[src/rtl/ft245_rx_reader.sv]
// FT245 receive engine: synchronises _rxf, strobes _rd, samples d_in and queues
// each byte in a small first-word-fall-through buffer drained by valid/ready.
//
// state   | meaning
// IDLE    | _rd high, waiting for rxf_s low with buffer space
// STROBE  | _rd low; d_in captured on the last cycle
// RECOVER | _rd high hold-off; rxf_s ignored
module ft245_rx_reader #(
    parameter int RD_PULSE   = 3,
    parameter int RD_RECOVER = 2,
    parameter int DEPTH      = 4,
    parameter int ADDR_W     = 2
) (
    input  logic              clk,
    input  logic              reset,
    input  logic              _rxf,
    output logic              _rd,
    input  logic [7:0]        d_in,
    output logic [7:0]        rx_data,
    output logic              rx_valid,
    input  logic              rx_ready,
    output logic [ADDR_W:0]   level,
    output logic              busy
);
    localparam int CNT_MAX = ((RD_PULSE > RD_RECOVER) ? RD_PULSE : RD_RECOVER) - 1;
    localparam int CNT_W   = (CNT_MAX < 1) ? 1 : $clog2(CNT_MAX + 1);

    typedef enum logic [1:0] {IDLE, STROBE, RECOVER} state_t;

    state_t              state, state_nxt;
    logic [CNT_W-1:0]    cnt, cnt_nxt;
    logic                rd_q, rd_nxt;
    logic                rxf_meta, rxf_s;
    logic                push, pop, full;
    logic [7:0]          mem [DEPTH];
    logic [ADDR_W-1:0]   wptr, rptr;

    assign full     = (level == (ADDR_W + 1)'(DEPTH));
    assign rx_valid = (level != '0);
    assign pop      = rx_valid && rx_ready;
    assign rx_data  = mem[rptr];
    assign busy     = (state != IDLE);
    assign _rd      = rd_q;

    always_comb begin
        state_nxt = state;
        cnt_nxt   = cnt;
        rd_nxt    = rd_q;
        push      = 1'b0;
        case (state)
            IDLE: begin
                rd_nxt = 1'b1;
                if (!rxf_s && !full) begin
                    rd_nxt    = 1'b0;
                    cnt_nxt   = CNT_W'(RD_PULSE - 1);
                    state_nxt = STROBE;
                end
            end
            STROBE: begin
                rd_nxt = 1'b0;
                if (cnt != '0) begin
                    cnt_nxt = cnt - CNT_W'(1);
                end else begin
                    push      = 1'b1;
                    rd_nxt    = 1'b1;
                    cnt_nxt   = CNT_W'(RD_RECOVER - 1);
                    state_nxt = RECOVER;
                end
            end
            RECOVER: begin
                rd_nxt = 1'b1;
                if (cnt != '0) cnt_nxt = cnt - CNT_W'(1);
                else           state_nxt = IDLE;
            end
            default: begin
                rd_nxt    = 1'b1;
                state_nxt = IDLE;
            end
        endcase
    end

    always_ff @(posedge clk) begin
        if (reset) begin
            state    <= IDLE;
            cnt      <= '0;
            rd_q     <= 1'b1;
            rxf_meta <= 1'b1;
            rxf_s    <= 1'b1;
        end else begin
            state    <= state_nxt;
            cnt      <= cnt_nxt;
            rd_q     <= rd_nxt;
            rxf_meta <= _rxf;
            rxf_s    <= rxf_meta;
        end
    end

    // Push and pop may coincide; level then holds while both pointers move.
    always_ff @(posedge clk) begin
        if (reset) begin
            wptr  <= '0;
            rptr  <= '0;
            level <= '0;
            for (int i = 0; i < DEPTH; i++) mem[i] <= 8'h00;
        end else begin
            if (push) begin
                mem[wptr] <= d_in;
                wptr      <= wptr + ADDR_W'(1);
            end
            if (pop) rptr <= rptr + ADDR_W'(1);
            case ({push, pop})
                2'b10:   level <= level + (ADDR_W + 1)'(1);
                2'b01:   level <= level - (ADDR_W + 1)'(1);
                default: level <= level;
            endcase
        end
    end
endmodule
[config.mk]
export PLATFORM = ihp-sg13g2
export DESIGN_NAME = ft245_rx_reader
export DESIGN_NICKNAME = d
export VERILOG_FILES = /design/src/rtl/ft245_rx_reader.sv
export SDC_FILE = /design/constraint.sdc
export NUM_CORES = 1
export LEC_CHECK = 0
export ABC_AREA = 1
export BUFFER_PORTS_ARGS = -buffer_cell sg13g2_buf_2
export CAP_MARGIN = 15
export CELL_PAD_IN_SITES_DETAIL_PLACEMENT = 1
export CELL_PAD_IN_SITES_GLOBAL_PLACEMENT = 1
export CORE_ASPECT_RATIO = 0.5
export CORE_MARGIN = 24
export CORE_UTILIZATION = 49
export CTS_CLUSTER_SIZE = 8
export DETAILED_ROUTE_END_ITERATION = 10
export HOLD_SLACK_MARGIN = 0.06
export PLACE_DENSITY = 0.89
export SYNTH_ARGS = -nofsm -noshare
export SYNTH_HDL_FRONTEND = slang
export SYNTH_SLANG_ARGS = --single-unit
[constraint.sdc]
create_clock -name clk -period 3.85 [get_ports clk]
set_clock_uncertainty 0.2 [all_clocks]
set_input_delay 0.5775 -clock clk [delete_from_list [all_inputs] [get_ports clk]]
set_output_delay 0.5775 -clock clk [all_outputs]
set_load 0.01 [all_outputs]
==> results of run 1 <==
## sequential cells by signal, summed over array words and instances, names as in the netlist, named ones only
register	cells
rxf_s	1
rxf_meta	1
wptr	2
_rd	1
rptr	2
cnt	2
mem	32
state	2
level	3
## power by group through the flow
stage | Combinational (mW) | Clock (mW) | Sequential [mW]
after floorplan | 0.174 | 0 | 0.803
after global placement | 0.265 | 0 | 0.808
after detailed placement | 0.277 | 0 | 0.812
after CTS | 0.279 | 0.199 | 0.802
after global routing | 0.314 | 0.217 | 0.806
final | 0.278 | 0.191 | 0.802
## worst max-delay path by stage
stage                         from          to  slack (ps)
after floorplan           register  rx_data[5]        2350
after global placement       reset   mem[1][1]        1770
after detailed placement     reset   mem[1][6]        1690
after CTS                    reset   mem[1][6]        1940
after global routing      state[1]   mem[3][0]        1800
final                        reset   mem[1][6]        1960
## layout make-up
cell class	instances	area share, %
tie	48	7.08
clock buffer	9	2.66
multi-input combinational	196	33.2
sequential	48	47.8
timing repair buffer	37	6.38
inverter	25	2.80
## worst max-delay path, stage by stage
cell	delay, ps
buf_2	70
buf_1	130
buf_1	160
nor2_2	90
nand2_2	110
nor3_2	190
buf_1	200
nor2_2	140
nand2_1	70
nand2_1	70
## per-layer routing
metal,track usage [%],vias to the layer above,share of wire (%)
Metal1,-,1048,-
Metal2,14.9,878,54
Metal3,9.51,24,44
Metal4,0,0,1.6
Metal5,0,-,0
## logic make-up (layout without fill, tap and decap cells)
logic type             Yosys count  in the layout  share of synthesized area, %
AO/OA/AOI/OAI                   44             44                          9.92
other                            1             48                         0.173
AND/OR/NAND/NOR                150            150                          28.3
XOR/XNOR                         2              2                         0.690
flip-flops                      48             48                          55.9
buffers and inverters           32             71                          5.05
## cells in the final DEF (no fill, tap or decap)
master | Yosys | final
a21o_1 | 1 | 1
a21oi_1 | 24 | 24
a22oi_1 | 8 | 8
and2_1 | 1 | 1
buf_1 | 5 | 12
buf_2 | 0 | 25
buf_4 | 1 | 9
dfrbpq_1 | 48 | 48
inv_1 | 24 | 24
inv_2 | 1 | 1
nand2_1 | 107 | 107
nand2_2 | 1 | 1
nand2b_1 | 2 | 2
nand3_1 | 14 | 14
nor2_1 | 7 | 7
nor2_2 | 6 | 6
nor2b_1 | 4 | 4
nor3_1 | 5 | 5
nor3_2 | 3 | 3
o21ai_1 | 11 | 11
tiehi | 1 | 48
xnor2_1 | 2 | 2
## through the flow
| step | total power [mW] | hold slack [ps] | instance area, um^2 |
|---|---|---|---|
| 6_report | 1.27 | 77.4 | 4920 |
| 5_1_grt | 1.34 | 95.7 | 4920 |
| 4_1_cts | 1.28 | 80.5 | 4920 |
| 3_5_place_dp | 1.09 | 65.9 | 4790 |
| 3_3_place_gp | 1.07 | 59.8 | 4790 |
| 2_1_floorplan | 0.977 | 52.6 | 4550 |
==> impl_metrics.csv, run 1 <==
group,metric,value,unit
clock_network,clk_pin_slew,50,ps
sta,tns,0,ps
synthesis,ys_types,22,
setup_path,arrival,1800,ps
sta,tightestPinTransition,327,ps
place,routabilityCongestion,0.470,
clock_network,htreeDepth,3,
setup_path,critPathKind,"in2reg",
sta,hold_viol_final,0,
power,switching_share,25.0,%
final_layout,final_cells,363,
sta,setup_violations,0,
drt,drt-pass1-iter-count,4,
final_layout,multi_input_area,0.00163,mm^2
place,dp_hpwl,6.64,mm
synthesis,synth.area.top_cells,"dfrbpq_1 56%, nand2_1 18%, a21oi_1 5.2%, inv_1 3.1%, nand3_1 3.0%",
sta,fin_crit,1890,ps
sta,setup_ws,1960,ps
power,p_per_area,258,mW/mm^2
floorplanning,start_util,53.3,%
final_layout,drive_above_1_share,12.4,%
drt,num_vias,1950,
final_layout,syn_to_final_growth,16.9,%
job,drv_cap,0,
power,power_frac_seq,63.1,%
floorplanning,die_w,179,um
final_layout,diodes,0,
clock_network,cts_tree,"built",
synthesis,synth.most_common_cell,"nand2_1",
run_status,status,"complete, no violations",
grt,gr-total-overflow,0,
grt,grt_first_pass_wirelength,13.4,mm
setup_path,path_max_fanout,8,
clock_network,post-cts-setup-buffers,0,
floorplanning,std_cell_rows,16,
floorplanning,boundaryPins,26,
synthesis,synth.top_cell.area_share,55.9,%
synthesis,ys_seq_area_share,55.9,%
final_layout,fillCellCount,567,
floorplanning,fp.dieH,114,um
power,p_switching,318,uW
drt,wl,8.45,mm
drt,metal3_length,3.76,mm
grt,grt_max_degree,9,
setup_path,rrSetupSlack,1970,ps
clock_network,cts_resized,0,
power,power_frac_comb,21.9,%
setup_path,reg2reg_to,"mem[3][0]",
floorplanning,core,0.00790,mm^2
clock_network,cts_root_buf,"buf_4",
final_layout,regArea,0.00235,mm^2
clock_network,cts_hold_buf,0,
final_layout,fin_util,62.3,%
floorplanning,tapCellCount,0,
setup_path,crit_required,3770,ps
min_path,hold_end,"rxf_s",
min_path,min_path_type,"reg2reg",
synthesis,ys_top_cells_by_count,"107 x nand2_1, 48 x dfrbpq_1, 24 x a21oi_1, 24 x inv_1, 14 x nand3_1",
setup_path,cp-start-kind,"input port",
grt,grt_pass1_vias,2067,
synthesis,ys_ff_latch,48,
drt,post_drt_wl_per_cell,23.3,um
clock_network,numCtsBuffers,9,
sta,period_share,49.0,%
final_layout,final_nets,377,
place,placedCellCount,354,
synthesis,synthCells,277,
min_path,worstHoldStart,"rxf_meta",
synthesis,yosys_warnings,1,
drt,drcViolationCount,0,
setup_path,r2r_cells,7,
power,pwr-share-clk,15.0,%
power,power.internal,952,uW
drt,wl_metal2,4.55,mm
synthesis,yosys.area.top_type,"dfrbpq_1",
place,post-place-ws,1690,ps
drt,dr_wl_metal4,137,um
place,io_buffers,25,
sta,drv_slew,0,
power,peakVddDrop,0.00130,V
min_path,min_path_cells,1,
power,cellLeakagePower,163,nW
setup_path,worstSetupEndpointType,"register",
synthesis,syn_avg_cell_area,15.2,um^2
floorplanning,die_area,0.0203,mm^2
setup_path,timing.rr.start,"state[1]",
sta,rsz0062_at_grt,"no",
clock_network,clock_sinks,48,
sta,drv_fanout,0,
sta,slew_headroom,87.0,%
clock_network,clk_latency,230,ps
grt,antenna_found_initial,0,
drt,via_per_inst,5.37,
synthesis,syn_area,0.00421,mm^2
drt,drtIter0Drc,110,
drt,ant_nets,0,
grt,grtUsageTotal,5.94,%
sta,fmax,0.530,GHz
synthesis,yosys_most_used_dff,"dfrbpq_1",
clock_network,clockBufferDepth,2,
(Power assumes the default switching activity.)
==> run 2, diff against run 1 <==
--- a/config.mk
+++ b/config.mk
@@ -12,11 +12,11 @@
 export CELL_PAD_IN_SITES_GLOBAL_PLACEMENT = 1
 export CORE_ASPECT_RATIO = 0.5
 export CORE_MARGIN = 24
-export CORE_UTILIZATION = 49
+export CORE_UTILIZATION = 41
 export CTS_CLUSTER_SIZE = 8
 export DETAILED_ROUTE_END_ITERATION = 10
 export HOLD_SLACK_MARGIN = 0.06
-export PLACE_DENSITY = 0.89
+export PLACE_DENSITY = 0.8
 export SYNTH_ARGS = -nofsm -noshare
 export SYNTH_HDL_FRONTEND = slang
 export SYNTH_SLANG_ARGS = --single-unit
==> constraint.sdc (replaced) <==
create_clock -name clk -period 1.7 [get_ports clk]
set_clock_uncertainty 0.2 [all_clocks]
set_input_delay 0.255 -clock clk [delete_from_list [all_inputs] [get_ports clk]]
set_output_delay 0.255 -clock clk [all_outputs]
set_load 0.01 [all_outputs]
==> run 2 against run 1 <==
Compared with the run above:
- worst hold slack worse by 10 ps
- final area is 2.3% higher
- sequential power is 130% higher
- final cell count is 0.83% higher
- die area is 13% higher
- global-route usage is 0.70 points lower
- register-to-register slack worse by 1700 ps
- first-iteration DRC count is 39% higher
==> impl_metrics.csv, run 2 (synthesis gave the netlist of run 1 again) <==
group,metric,value,unit
floorplanning,start_util,43.2,%
grt,grt_pass1_vias,2097,
final_layout,final_nets,380,
clock_network,cts_tree,"built",
floorplanning,fp.dieH,120,um
sta,holdWs,67.3,ps
power,power_frac_seq,58.4,%
setup_path,cp_slowest_cell,"buf_1",
place,routabilityCongestion,0.487,
clock_network,cts_resized,0,
clock_network,numCtsBuffers,9,
clock_network,post-cts-setup-buffers,0,
setup_path,arrival,1320,ps
sta,rsz0062_at_grt,"no",
setup_path,path_max_fanout,7,
setup_path,worstSetupEndpointType,"register",
floorplanning,std_cell_rows,18,
sta,tns,0,ps
grt,antenna_found_initial,0,
setup_path,critical_path.cell_chain,"nor2_2 -> nand3_1 -> o21ai_1 -> buf_1 -> buf_1 -> nand3_1 -> o21ai_1",
setup_path,critPathMaxStageDelay,220,ps
grt,gr-total-overflow,0,
sta,setup_violations,0,
power,power.internal,2.36,mW
clock_network,clockBufferDepth,2,
clock_network,htreeDepth,3,
floorplanning,die_w,191,um
setup_path,critPathCapture,"mem[3][4]",
final_layout,layout_commonest_cell,"nand2_1",
drt,drtIter0Drc,153,
sta,fmax,0.676,GHz
clock_network,cts_root_buf,"buf_8",
final_layout,top_register,"mem",
drt,drcViolationCount,0,
sta,hold_viol_final,0,
power,cellLeakagePower,278,nW
job,drv_cap,0,
final_layout,fillCellCount,696,
clock_network,cts_hold_buf,1,
grt,grt_first_pass_wirelength,13.4,mm
power,switching_share,24.3,%
drt,wl,8.39,mm
power,peakVddDrop,0.00631,V
drt,via_per_inst,5.35,
sta,drv_fanout,0,
place,dp_hpwl,6.39,mm
final_layout,syn_to_final_growth,19.6,%
final_layout,reg.largest.list,"mem: 32 flops, level: 3 flops",
floorplanning,core,0.00973,mm^2
setup_path,critPathKind,"reg2reg",
grt,grtUsageTotal,5.24,%
final_layout,drive_above_1_share,12.3,%
place,io_buffers,25,
sta,drv_slew,0,
clock_network,clk_latency,170,ps
setup_path,startpoint,"cnt[0]",
floorplanning,tapCellCount,0,
drt,ant_nets,0,
power,p_switching,757,uW
min_path,worstHoldStart,"rxf_meta",
power,p_per_area,620,mW/mm^2
final_layout,diodes,0,
run_status,status,"complete, no violations",
setup_path,reg2reg_to,"mem[3][4]",
sta,slew_headroom,89.7,%
floorplanning,die_area,0.0229,mm^2
drt,drt-pass1-iter-count,4,
clock_network,clk_pin_slew,30,ps
clock_network,clock_sinks,48,
setup_path,timing.rr.start,"cnt[0]",
drt,post_drt_wl_per_cell,22.9,um
power,pwr-share-clk,21.3,%
setup_path,crit_required,1540,ps
setup_path,rrSetupSlack,220,ps
sta,tightestPinTransition,257,ps
grt,grt_max_degree,9,
sta,period_share,87.0,%
min_path,min_path_type,"reg2reg",
final_layout,final_cell_mix,"107 x nand2_1, 48 x dfrbpq_1, 48 x tiehi",
setup_path,cp-start-kind,"register",
setup_path,r2r_cells,7,
floorplanning,boundaryPins,26,
power,power_frac_comb,20.3,%
sta,fin_crit,1480,ps
power,total_power,3.12,mW
final_layout,largest_reg_flops,32,
drt,num_vias,1959,
## run 2: cell types whose count changed in the layout (fill, tap and decap cells not counted)
cell	delta
buf_1	+2
buf_4	-9
buf_8	+9
dlygate4sd3_1	+1
## run 2: worst min path at each step
stage	cells past startpoint	slack, ps	end
2_1_floorplan	1	50	rxf_s
5_1_grt	3	70	mem[0][6]
3_5_place_dp	1	60	rxf_s
4_1_cts	3	60	mem[0][2]
3_3_place_gp	1	60	rxf_s
6_report	1	70	rxf_s
## run 2: layout make-up
cell class              count  area, um^2  area share, %
flip-flops and latches     48        2350           46.8
multi-input cells         196        1630           32.5
tie cells                  48         348           6.93
repair buffers             40         345           6.85
clock buffers               9         212           4.22
inverters                  25         138           2.74
## run 2: worst max-delay path: cells and delay by family, from the launching register on
kind | cells | cell delay [ps]
compound gates | 2 | 260
simple gates | 3 | 320
buf+inv | 2 | 360
flops | 1 | 200
## run 2: routing by layer
| layer | GRT usage (%) | vias to the layer above | wire length (um) |
|---|---|---|---|
| Metal4 | 0 | 0 | 93 |
| Metal5 | 0 | - | 0 |
| Metal2 | 13.3 | 869 | 4560 |
| Metal3 | 8.27 | 27 | 3740 |
| Metal1 | - | 1063 | - |
## run 2: per-stage QoR
step | setup WS, ps | std cells | instance area (um^2) | util (%)
finish | 221 | 366 | 5030 | 51.7
CTS | 230 | 366 | 5030 | 51.7
global placement | 336 | 356 | 4800 | 49.3
global route | 117 | 366 | 5030 | 51.7
floorplan | 493 | 324 | 4550 | -
detailed placement | 237 | 356 | 4800 | 49.3
## run 2: power by group through the flow
stage                     registers [mW]  logic [mW]  clock network (mW)
after global routing                1.84       0.717               0.731
after floorplan                     1.82       0.394                   0
after detailed placement            1.84       0.634                   0
after global placement              1.83       0.608                   0
final                               1.82       0.632               0.665
after CTS                           1.82       0.639               0.686
